**src/rtl/param_half_adder_pkg.sv**
```systemverilog
// Shared constants and helpers for the registered half-adder bank.
// Cell selection codes and a popcount used to total per-lane errors.
package param_half_adder_pkg;

    localparam int HA_EXACT  = 0;
    localparam int HA_APPROX = 1;

    // Widest lane vector popcount accepts; narrower vectors are zero-extended.
    localparam int POP_MAX_W = 256;

    function automatic int unsigned popcount(input logic [POP_MAX_W-1:0] v);
        int unsigned n;
        n = 0;
        for (int i = 0; i < POP_MAX_W; i++) begin
            n = n + 32'(v[i]);
        end
        return n;
    endfunction

endpackage

```
**src/rtl/param_half_adder_ha_cell.sv**
```systemverilog
// One half-adder lane: exact (a^b) or approximate (a|b) sum, exact carry, and error flag.
// Latency: purely combinational.
// Backpressure: none.
module ha_cell
    import param_half_adder_pkg::*;
#(
    parameter int APPROX = HA_EXACT
) (
    input  logic i_a,
    input  logic i_b,
    output logic o_sum,
    output logic o_carry,
    output logic o_err
);

    logic w_exact_sum;
    logic w_cell_sum;

    assign w_exact_sum = i_a ^ i_b;

    // Any non-zero mode selects the OR cell, which only differs at a=b=1.
    generate
        if (APPROX == HA_EXACT) begin : g_exact
            assign w_cell_sum = w_exact_sum;
        end else begin : g_approx
            assign w_cell_sum = i_a | i_b;
        end
    endgenerate

    assign o_sum   = w_cell_sum;
    assign o_carry = i_a & i_b;
    assign o_err   = w_cell_sum ^ w_exact_sum;

endmodule

```
**src/rtl/param_half_adder.sv**
```systemverilog
// Registered bank of WIDTH half adders with per-lane error flags and a saturating error count.
// Latency: 1 cycle from in_valid to out_valid; no backpressure, one vector accepted per cycle.
module param_half_adder
    import param_half_adder_pkg::*;
#(
    parameter int APPROX = 0,
    parameter int WIDTH  = 1,
    parameter int CNT_W  = 16
) (
    input  logic             clk,
    input  logic             rst_n,
    input  logic             in_valid,
    input  logic [WIDTH-1:0] a,
    input  logic [WIDTH-1:0] b,
    output logic             out_valid,
    output logic [WIDTH-1:0] sum,
    output logic [WIDTH-1:0] carry,
    output logic [WIDTH-1:0] err_lane,
    output logic [CNT_W-1:0] err_cnt,
    input  logic             cnt_clr
);

    localparam int CELL_MODE = (APPROX == HA_EXACT) ? HA_EXACT : HA_APPROX;
    localparam int POP_W     = $clog2(WIDTH + 1);
    localparam int SUM_W     = ((CNT_W > POP_W) ? CNT_W : POP_W) + 1;
    localparam logic [SUM_W-1:0] CNT_MAX = (SUM_W'(1) << CNT_W) - SUM_W'(1);

    logic [WIDTH-1:0] w_sum;
    logic [WIDTH-1:0] w_carry;
    logic [WIDTH-1:0] w_err;
    logic [POP_W-1:0] w_pop;
    logic [SUM_W-1:0] w_cnt_sum;
    logic [CNT_W-1:0] w_cnt_next;

    logic             r_out_valid;
    logic [WIDTH-1:0] r_sum;
    logic [WIDTH-1:0] r_carry;
    logic [WIDTH-1:0] r_err_lane;
    logic [CNT_W-1:0] r_err_cnt;

    generate
        for (genvar gi = 0; gi < WIDTH; gi++) begin : g_lane
            ha_cell #(
                .APPROX (CELL_MODE)
            ) u_cell (
                .i_a     (a[gi]),
                .i_b     (b[gi]),
                .o_sum   (w_sum[gi]),
                .o_carry (w_carry[gi]),
                .o_err   (w_err[gi])
            );
        end
    endgenerate

    // Sum is one bit wider than either operand so the saturation compare never overflows.
    assign w_pop      = POP_W'(popcount(POP_MAX_W'(w_err)));
    assign w_cnt_sum  = SUM_W'(r_err_cnt) + SUM_W'(w_pop);
    assign w_cnt_next = (w_cnt_sum > CNT_MAX) ? {CNT_W{1'b1}} : w_cnt_sum[CNT_W-1:0];

    always_ff @(posedge clk or negedge rst_n) begin
        if (!rst_n) begin
            r_out_valid <= 1'b0;
            r_sum       <= '0;
            r_carry     <= '0;
            r_err_lane  <= '0;
        end else begin
            r_out_valid <= in_valid;
            if (in_valid) begin
                r_sum      <= w_sum;
                r_carry    <= w_carry;
                r_err_lane <= w_err;
            end
        end
    end

    // Clear wins over an accepted vector in the same cycle.
    always_ff @(posedge clk or negedge rst_n) begin
        if (!rst_n) begin
            r_err_cnt <= '0;
        end else if (cnt_clr) begin
            r_err_cnt <= '0;
        end else if (in_valid) begin
            r_err_cnt <= w_cnt_next;
        end
    end

    assign out_valid = r_out_valid;
    assign sum       = r_sum;
    assign carry     = r_carry;
    assign err_lane  = r_err_lane;
    assign err_cnt   = r_err_cnt;

endmodule

```
**config.mk**
```make
export PLATFORM = ihp-sg13g2
export DESIGN_NAME = param_half_adder
export DESIGN_NICKNAME = d
export VERILOG_FILES = /design/src/rtl/param_half_adder_pkg.sv /design/src/rtl/param_half_adder_ha_cell.sv /design/src/rtl/param_half_adder.sv
export SDC_FILE = /design/constraint.sdc
export NUM_CORES = 1
export LEC_CHECK = 0
export BUFFER_PORTS_ARGS = -buffer_cell sg13g2_buf_2
export CAP_MARGIN = 20
export CORE_AREA = 18 18 81 84
export CTS_CLUSTER_DIAMETER = 200
export DETAILED_ROUTE_END_ITERATION = 12
export DIE_AREA = 0 0 99 102
export HOLD_SLACK_MARGIN = 0.12
export SLEW_MARGIN = 15
export SYNTH_ARGS = -nofsm -noshare
export SYNTH_HDL_FRONTEND = slang
export SYNTH_SLANG_ARGS = --single-unit
```
**constraint.sdc**
```tcl
create_clock -name clk -period 0.8 [get_ports clk]
set_input_delay 0.16 -clock clk [delete_from_list [all_inputs] [get_ports clk]]
set_output_delay 0.16 -clock clk [all_outputs]
set_load 0.02 [all_outputs]
```
* After elaboration in Yosys (flattened, before gate mapping) *
Cells that the tools add are included.

operators by class
  magnitude comparators = 1
  equality and inequality tests = 1
  mux-type cells = 3
  bitwise gates (word level) = 2
  reductions and logical operators = 2

operators with widths
  kind                                                    count
  2-to-1 mux 16 bit                                       3
  > comparator 16 bit (second input constant)             1
  inequality test 3 x 1 -> 1 bit (second input constant)  1
  AND reduction 2 bit                                     1
  nonzero test 2 bit                                      1
  AND 1 bit                                               1
  bitwise XOR 1 bit                                       1

storage, ports and cells
  bits in registers = 19
  output and inout bits = 20
  logic and storage cells = 13

* Depth between registers and ports, before layout *
Gate-level depths: netlist of the first run.

  word-level depth = 4
  mapped depth = 2

* Modules after synthesis *
Synthesis of the first run repeated with hierarchy kept, for this count alone.

second synthesis, totals
  cell total of the unflattened synthesis = 113
  area total of the unflattened synthesis = 1936.0 um2

modules (own cells, without submodules)
  module            instances  cells each  area each (um2)  sequential area each (um2)
  param_half_adder  1          109         1897.9           979.8
  ha_cell           1          4           38.1             0.0

* Least setup slack after synthesis of the first run *
OpenSTA, ideal clock, no wires.

  path kind = flip-flop to output port
  start = register, netlist name err_cnt[14]
  end = output err_cnt[10]
  arrival = 478 ps
  data required time = 640 ps
  slack = 162 ps
  stages on the path, launching flop included = 2
  path buffers = 1
  path through = dfrbpq_1 > buf_1

RTL lines
  element    line                    source
  to (decl)  param_half_adder.sv:19  output logic [CNT_W-1:0] err_cnt,

==> metrics, run 1 <==
Critical-path top delay cell dfrbpq_1; Mapped Area 383 um^2; Max Root-Sink Buffers 2; via count 198; Setup WS pre-CTS ~0.17 ns; routability cong. 0.496; Die Ht 102 um; Hold Slack approximately 0.14 ns; final setup TNS 0 ns; post-DR vias/cell 4.83; post-route ant nets 0; tapcells inserted 0; RSZ-0062 raised after global routing false; Clock Sinks 4; Register Area just under 200 um^2; Lkg Pwr 220 nW; Reg2Reg Capture Point err_cnt[14]; vias in the first global route 211; ratio of cells with drive above 1 in the final layout ~71%; largest net degree at the start of global routing 9; flip-flop and latch count after synthesis 4; sequential fraction of the synthesis area between 50% and 60%; Critical Path, Cell by Cell buf_2, buf_2; Syn Nets 34; Tot GR Track Use 1.59%; CTS clk-pin slew, worst paths roughly 0.030 ns; fin nets 49; n_diodes 0; max-cap viol count 0; Site Rows 17; placed instance area around 500 um^2; Slew HR a little over nine tenths; CP Max Fanout 8; Finished Layout Cells between 40 and 50; router iterations before antenna repair 4; beginning of the worst register-to-register path err_cnt[14]; length in cells of the worst reg-to-reg path 1; synth top area cells dfrbpq_1 (51%), buf_1 (30%), xnor2_1 (3.8%); CTS H-tree lvls 1; Final Util 13.2%; Final Cell Area approximately 530 um^2; core area 4010 um^2; final hold violation count 0; status finished, final reports clean; hpwl dp around 1 mm; P&R area growth vs syn 38.4%; worst-skew pair later-pin latency between 0.1 and 0.15 ns; Synth Instances 28; global route overflow 0; die area ~10000 um^2; Reg2Reg Setup Slack roughly 0.37 ns; first-pass GRT wire length between 1.5 and 2 mm; CP endpoint kind output port; WP data arrival ~0.58 ns; drt initial violations 20; most frequent cells in the layout buf_2 (29), dfrbpq_1 (4); Worst VDD drop 5950 uV; initial core utilization 9.55%; HP Start cnt_clr; # IOs 26; area of the multi-input gates roughly 58 um^2; post-synth cell types 10; hold_buf cts 0; initial antenna violation count 0; DP Cell Count 38; hold endpoint err_cnt[14]; max-fanout violation count 0; CP Class register to output port; worst setup margin roughly 0.061 ns; Final period util 92.4%; final setup fails 0; max frequency about 1400 MHz; Die X approximately 99 um; drt wl/cell between 20 and 30 um; Slowest Stage Delay on Critical Path roughly 0.20 ns; WP data required around 0.64 ns; CP dominant cell by count buf_2; drt total wl between 1 and 1.5 mm; Synth Area per Inst about 14 um^2; root cell of the clock tree buf_2; overall power 0.449 mW; CTS tree built; crit path launch type register; most common cell after layout, fill and taps aside buf_2; Port Buf Inserts 24; Yosys top cell area share approximately half; fillcell total ~300; drt drc 0; power per cell area between 800 and 900 nW/um^2; hold path cells 2; post-synth top area cell dfrbpq_1; crit path time final 0.739 ns; max-slew violations 0; Synth Warn # 1; Worst-Margin Slew between 0.07 and 0.08 ns; worst min path class input pin to register; CTS buffer count 3; Clock Skew 0 ns
[cell families (layout without fill, tap and decap cells)]
family,after synthesis,after routing,synth area share [%]
flops,4,4,51.2
other cells,1,1,1.90
simple gates,3,3,6.64
xor+xnor,1,1,3.79
buf+inv,17,30,31.8
compound gates,2,2,4.74
[sequential cells by signal (all words and copies together) (netlist names)]
register,cells
err_cnt,1
carry,1
sum,1
out_valid,1
[worst max-delay path, delay by kind of cell, from the launching register on]
| family | cells | cell delay (ns) |
|---|---|---|
| buf+inv | 2 | 0.24 |
| flops | 1 | 0.20 |
[final cells by class]
| class | count | area share [%] |
|---|---|---|
| timing repair buffer | 26 | 44.5 |
| tie | 1 | 1.37 |
| inverter | 1 | 1.03 |
| multi-input combinational | 6 | 11.0 |
| sequential | 4 | 37.0 |
| clock buffer | 3 | 5.14 |
[per-layer routing]
metal   global-route usage (%)  wire length, um
Metal4                       0               11
Metal3                    3.75              804
Metal2                    2.40              389
Metal5                       0                0
[what timing repair did]
item / CTS / global route
endpoints found under the hold margin: 0 / 0
setup buffers: 0 / 0
gates resized for setup: 0 / 2
endpoints found under the setup margin: 0 / 15
[synthesized netlist by cell type (all sizes together)]
cell type,count
buf,16
dfrbpq,4
a21oi,1
inv,1
nand3,1
nor2,1
nor2b,1
o21ai,1
tielo,1
xnor2,1
[power breakdown]
group          switching (mW)  internal, mW
logic                  0.0231        0.0165
registers             0.00363         0.281
clock network          0.0515        0.0731
total                  0.0783         0.370
[worst max path at each step]
stage | from | to | slack, ns | depth (start not counted)
finish | err_cnt[14] | err_cnt[11] | 0.06 | 2
global placement | err_cnt[14] | err_cnt[10] | 0.21 | 2
floorplan | err_cnt[14] | err_cnt[10] | 0.16 | 1
CTS | err_cnt[14] | err_cnt[14] | 0.008 | 2
detailed placement | err_cnt[14] | err_cnt[14] | 0.17 | 2
global route | err_cnt[14] | err_cnt[14] | 0.01 | 2
(Power assumes the default switching activity.)
==> run 2, diff against run 1 <==
Settings changed: BUFFER_PORTS_ARGS -buffer_cell sg13g2_buf_2 to not set, DONT_BUFFER_PORTS set to 1, RECOVER_POWER set to 100.
==> run 2 against run 1 <==
Compared with the run above: cell area decreased by 22%; core utilization down 2.9 points; sequential share of layout area grew 10 points; register-to-register slack worse by 0.09 ns; sequential cell count did not move; worst setup slack gained 0.015 ns; via count down 40%; first-iteration DRC count fell by 90%; combinational power fell by 46%; clock power is essentially flat; critical endpoint is now err_cnt[10].
==> metrics, run 2 (synthesized netlist as in run 1, its figures left out) <==
largest net degree at the start of global routing 9; WP data arrival between 0.5 and 0.6 ns; Most Crowded Layer GR Metal3; RSZ-0062 raised after global routing false; GR Util Metal2 ~1.6%; length in cells of the worst reg-to-reg path 1; router iterations before antenna repair 2; Slowest Stage Delay on Critical Path between 0.2 and 0.3 ns; initial core utilization under 10%; CP endpoint kind output port; CTS buffer count 3; Tot GR Track Use roughly 1.2%; max-slew violations 0; Register Area about 200 um^2; ratio of cells with drive above 1 in the final layout approximately 29%; Site Rows 17; drt initial violations 2; post-DR vias/cell 5.67; final setup TNS 0 ns; final hold violation count 0; drt total wl approximately 720 um; GRT Metal4 Usage less than 1%; Port Buf Inserts 0; Max Root-Sink Buffers 2; max-fanout violation count 0; Final period util about nine tenths; Clock Sinks 4; Finished Layout Cells 21; routability cong. 0.505; die area ~10000 um^2; Die X approximately 99 um; Worst VDD drop ~3400 uV; DP Cell Count 15; P&R area growth vs syn 8.06%; Setup WS pre-CTS roughly 0.18 ns; hold path cells 2; beginning of the worst register-to-register path err_cnt[14]; Reg2Reg Capture Point err_cnt[14]; Final Util ~10%; CP Class register to output port; Lkg Pwr 227 nW; drt drc 0; hold endpoint carry; power per cell area between 1000 and 1500 nW/um^2; max frequency approximately 1400 MHz; hpwl dp 583 um; tapcells inserted 0; status finished, final reports clean; Final Cell Area between 400 and 500 um^2; crit path time final 0.724 ns; vias in the first global route approximately 150; Critical Path, Cell by Cell buf_8; Worst Path Buf+Inv 1; global route overflow 0; worst min path class input pin to register; most common cell after layout, fill and taps aside dfrbpq_1; most frequent cells in the layout dfrbpq_1 (4), buf_2 (3), dlygate4sd3_1 (3), buf_8 (3); via count approximately 120; CP Max Fanout 8; Reg2Reg Setup Slack 0.28 ns; WP data required 0.64 ns; # IOs 26; CTS H-tree lvls 1; Top delay family on crit path flip-flops; Clock Skew 0 ns; HP Start a; placed instance area 350 um^2; drt wl/cell 34.5 um; fin nets 29; CTS tree built; post-route ant nets 0; Critical-path top delay cell dfrbpq_1; first-pass GRT wire length 1.11 mm; crit path launch type register; worst-skew pair later-pin latency about 0.14 ns; area of the multi-input gates 58.1 um^2; max-cap viol count 0; Die Ht 102 um; initial antenna violation count 0; final setup fails 0; fillcell total about 300; core area between 4000 and 5000 um^2; Slew HR a little over nine tenths; CTS clk-pin slew, worst paths 0.03 ns; Worst-Margin Slew ~0.14 ns; Metal3 Usage GRT under 10%; root cell of the clock tree buf_2; worst setup margin between 0.07 and 0.08 ns; n_diodes 0
==> run 2: layout make-up <==
type / count / area share, %
Tie cell: 1 / 1.75
Clock buffer: 3 / 6.58
Inverter: 1 / 1.32
Multi-Input combinational cell: 6 / 14.0
Sequential cell: 4 / 47.4
Timing Repair Buffer: 6 / 28.9
==> run 2: worst max path at each step <==
stage,startpoint,to,slack [ns],cells after the start
floorplan,err_cnt[14],err_cnt[10],0.16,1
global placement,err_cnt[14],err_cnt[8],0.17,1
detailed placement,err_cnt[14],err_cnt[8],0.18,1
CTS,err_cnt[14],err_cnt[8],0.02,1
global route,err_cnt[14],err_cnt[10],0.03,1
finish,err_cnt[14],err_cnt[10],0.08,1
==> run 2: metrics by stage <==
step / hold WS, ns / total power, mW
after floorplan: 0.192 / 0.302
after global placement: 0.193 / 0.305
after detailed placement: 0.193 / 0.306
after CTS: 0.123 / 0.442
after global routing: 0.135 / 0.467
final: 0.126 / 0.438
==> run 2: timing repair <==
| item | in CTS | in global routing |
|---|---|---|
| hold buffers | 3 | 0 |
| setup buffers | 0 | 0 |
| gates resized for setup | 0 | 1 |
| setup endpoints to repair | 0 | 4 |
| endpoints found under the hold margin | 8 | 0 |
==> run 2: metal layers <==
metal | share of wire, % | routed length (um)
Metal2 | 29 | 207
Metal3 | 71 | 516
Metal4 | 0 | 0
Metal5 | 0 | 0
==> run 2: where the power goes <==
group	switching (mW)	internal (mW)
sequential	0.0125	0.281
clock	0.0495	0.0731
combinational	0.00927	0.0120
total	0.0713	0.366
==> run 3, diff against run 2 <==
Settings changed: SYNTH_HIERARCHICAL set to 1.
==> run 3 against run 2 <==
Compared with the run above: critical path depth increased by 3; synthesized area increased to 5.1 times the previous value; register-to-register slack got worse by 0.09 ns; clock skew unchanged; combinational power increased by 150%; fmax decreased by 5.5%; largest power group unchanged; first-iteration DRC count increased to 45 times the previous value; sequential share of layout area increased by 1.0 points.
==> metrics, run 3 <==
Setup WS pre-CTS ~0.21 ns; switching pwr 0.261 mW; Reg2Reg Capture Point err_cnt[13]; initial antenna violation count 0; drt total wl 3.59 mm; Port Buf Inserts 0; CP endpoint kind register; CP Class input pin to register; flip-flop and latch count after synthesis 20; hpwl dp approximately 2.5 mm; CTS H-tree lvls 2; Synth Area per Inst 17.1 um^2; max reg flops 16; Clock Sinks 20; status finished, final reports clean; Synth Warn # 4; Max Root-Sink Buffers 2; final hold violation count 0; max-fanout violation count 0; Yosys top cell area share between 50% and 60%; Reg2Reg Setup Slack about 0.19 ns; crit path time final ~0.77 ns; count leader, synth dfrbpq_1; max-cap viol count 0; die area about 10000 um^2; CP Max Fanout 8; drt wl/cell between 20 and 30 um; WP data arrival roughly 0.84 ns; Metal4 Wirelength approximately 10 um; WP data required 0.88 ns; Die Ht around 100 um; Worst VDD drop between 3000 and 4000 uV; DP Cell Count 119; sequential fraction of the synthesis area roughly half; router iterations before antenna repair 4; Finished Layout Cells between 100 and 150; core area around 4000 um^2; Site Rows 17; worst min path class input pin to asynchronous set/reset pin; commonest cells in the netlist dfrbpq_1 (20), a21oi_1 (15), inv_1 (9), nand3_1 (9), nor3_1 (9); Syn Nets 119; post-route ant nets 0; CTS clk-pin slew, worst paths 0.06 ns; final setup TNS 0 ns; max-slew violations 0; P&R area growth vs syn 4.59%; synth top area cells dfrbpq_1 (51%), a21oi_1 (7.0%), nand3_1 (4.2%); post-synth top area cell dfrbpq_1; combinational share of power under 10%; via count ~880; Pint between 1.5 and 2 mW; ratio of cells with drive above 1 in the final layout 11.8%; drt initial violations 90; Clock Skew 0 ns; root cell of the clock tree buf_2; most common cell after layout, fill and taps aside dfrbpq_1; crit path launch type input pin; final setup fails 0; Synth Instances around 110; Die X roughly 99 um; Final period util 95.9%; Reg power frac 78.0%; global route overflow 0; top_reg_cell synth dfrbpq_1; drt drc 0; worst-skew pair later-pin latency 0.20 ns; Clock power frac 19.0%; n_diodes 0; initial core utilization roughly half; CTS buffer count 5; Lkg Pwr around 130 nW; # Post-CTS Setup Buffers 0; fin nets about 140; first-pass GRT wire length about 5.5 mm; Slew HR just over 80%; CTS tree built; post-synth cell types 26; max frequency roughly 1300 MHz; length in cells of the worst reg-to-reg path 2; worst setup margin ~0.033 ns; switching share of power 14.6%; hold_buf cts 2; Mapped Area 1940 um^2; most frequent cells in the layout dfrbpq_1 (20), a21oi_1 (16); RSZ-0062 raised after global routing false; routability cong. 0.469; beginning of the worst register-to-register path err_cnt[13]; power per cell area slightly below 900 nW/um^2; vias in the first global route 848; overall power ~1.8 mW; Max Used Layer Metal4; Tot GR Track Use roughly 5.2%; Hold Slack about 0.053 ns; tapcells inserted 0; fillcell total 232; Worst-Margin Slew around 0.44 ns; DR WL Metal3 about 1.6 mm; largest net degree at the start of global routing 21; # IOs 26; WL Metal2 slightly below 2 mm; post-DR vias/cell around 7.0
-- run 3: through the flow --
step	util [%]	instance area, um^2
2_1_floorplan	-	1940
3_3_place_gp	48.1	1930
3_5_place_dp	48.1	1930
4_1_cts	50.1	2010
5_1_grt	50.5	2020
6_report	50.5	2020
-- run 3: layout make-up --
class                           count  area [um^2]  area share (%)
Multi-Input combinational cell     78          809            40.0
Timing Repair Buffer               14          134            6.63
Sequential cell                    20          980            48.4
Clock buffer                        5         45.4            2.24
Tie cell                            1         7.26           0.358
Inverter                            9         49.0            2.42
-- run 3: cells by family after synthesis --
group	after synthesis	synth area share [%]
AO/OA/AOI/OAI	25	12.5
XOR/XNOR	1	0.750
buffers and inverters	14	6.94
flip-flops	20	50.6
multiplexers	3	3.09
other	1	0.375
AND/OR/NAND/NOR	49	25.8
-- run 3: power by group through the flow --
stage | combinational [mW] | sequential, mW | clock [mW]
after floorplan | 0.0403 | 1.41 | 0
after global placement | 0.0354 | 1.41 | 0
after detailed placement | 0.0363 | 1.41 | 0
after CTS | 0.0495 | 1.39 | 0.344
after global routing | 0.0588 | 1.39 | 0.398
final | 0.0530 | 1.39 | 0.339
-- run 3: repair_timing --
action | 4_1_cts | 5_1_grt
endpoints found under the setup margin | 0 | 12
resized for setup | 0 | 6
endpoints found under the hold margin | 35 | 20
-- run 3: how the worst max path moves through the flow --
stage,endpoint,cells past startpoint,from
after global routing,err_cnt[6],1,err_cnt[6]
after global placement,err_cnt[5],3,err_cnt[5]
after CTS,err_cnt[9],3,cnt_clr
after detailed placement,err_cnt[5],3,err_cnt[5]
final,err_cnt[9],4,cnt_clr
after floorplan,err_cnt[1],3,err_cnt[1]
-- run 3: metal layers --
metal	track usage, %	vias to the layer above
Metal1	-	451
Metal2	13.5	427
Metal3	7.95	6
Metal4	0	0
Metal5	0	-
-- run 3: worst max-delay path: stages --
cell	delay, ns
dlygate4sd3_1	0.40
buf_4	0.12
a21oi_1	0.07
nor2b_1	0.10
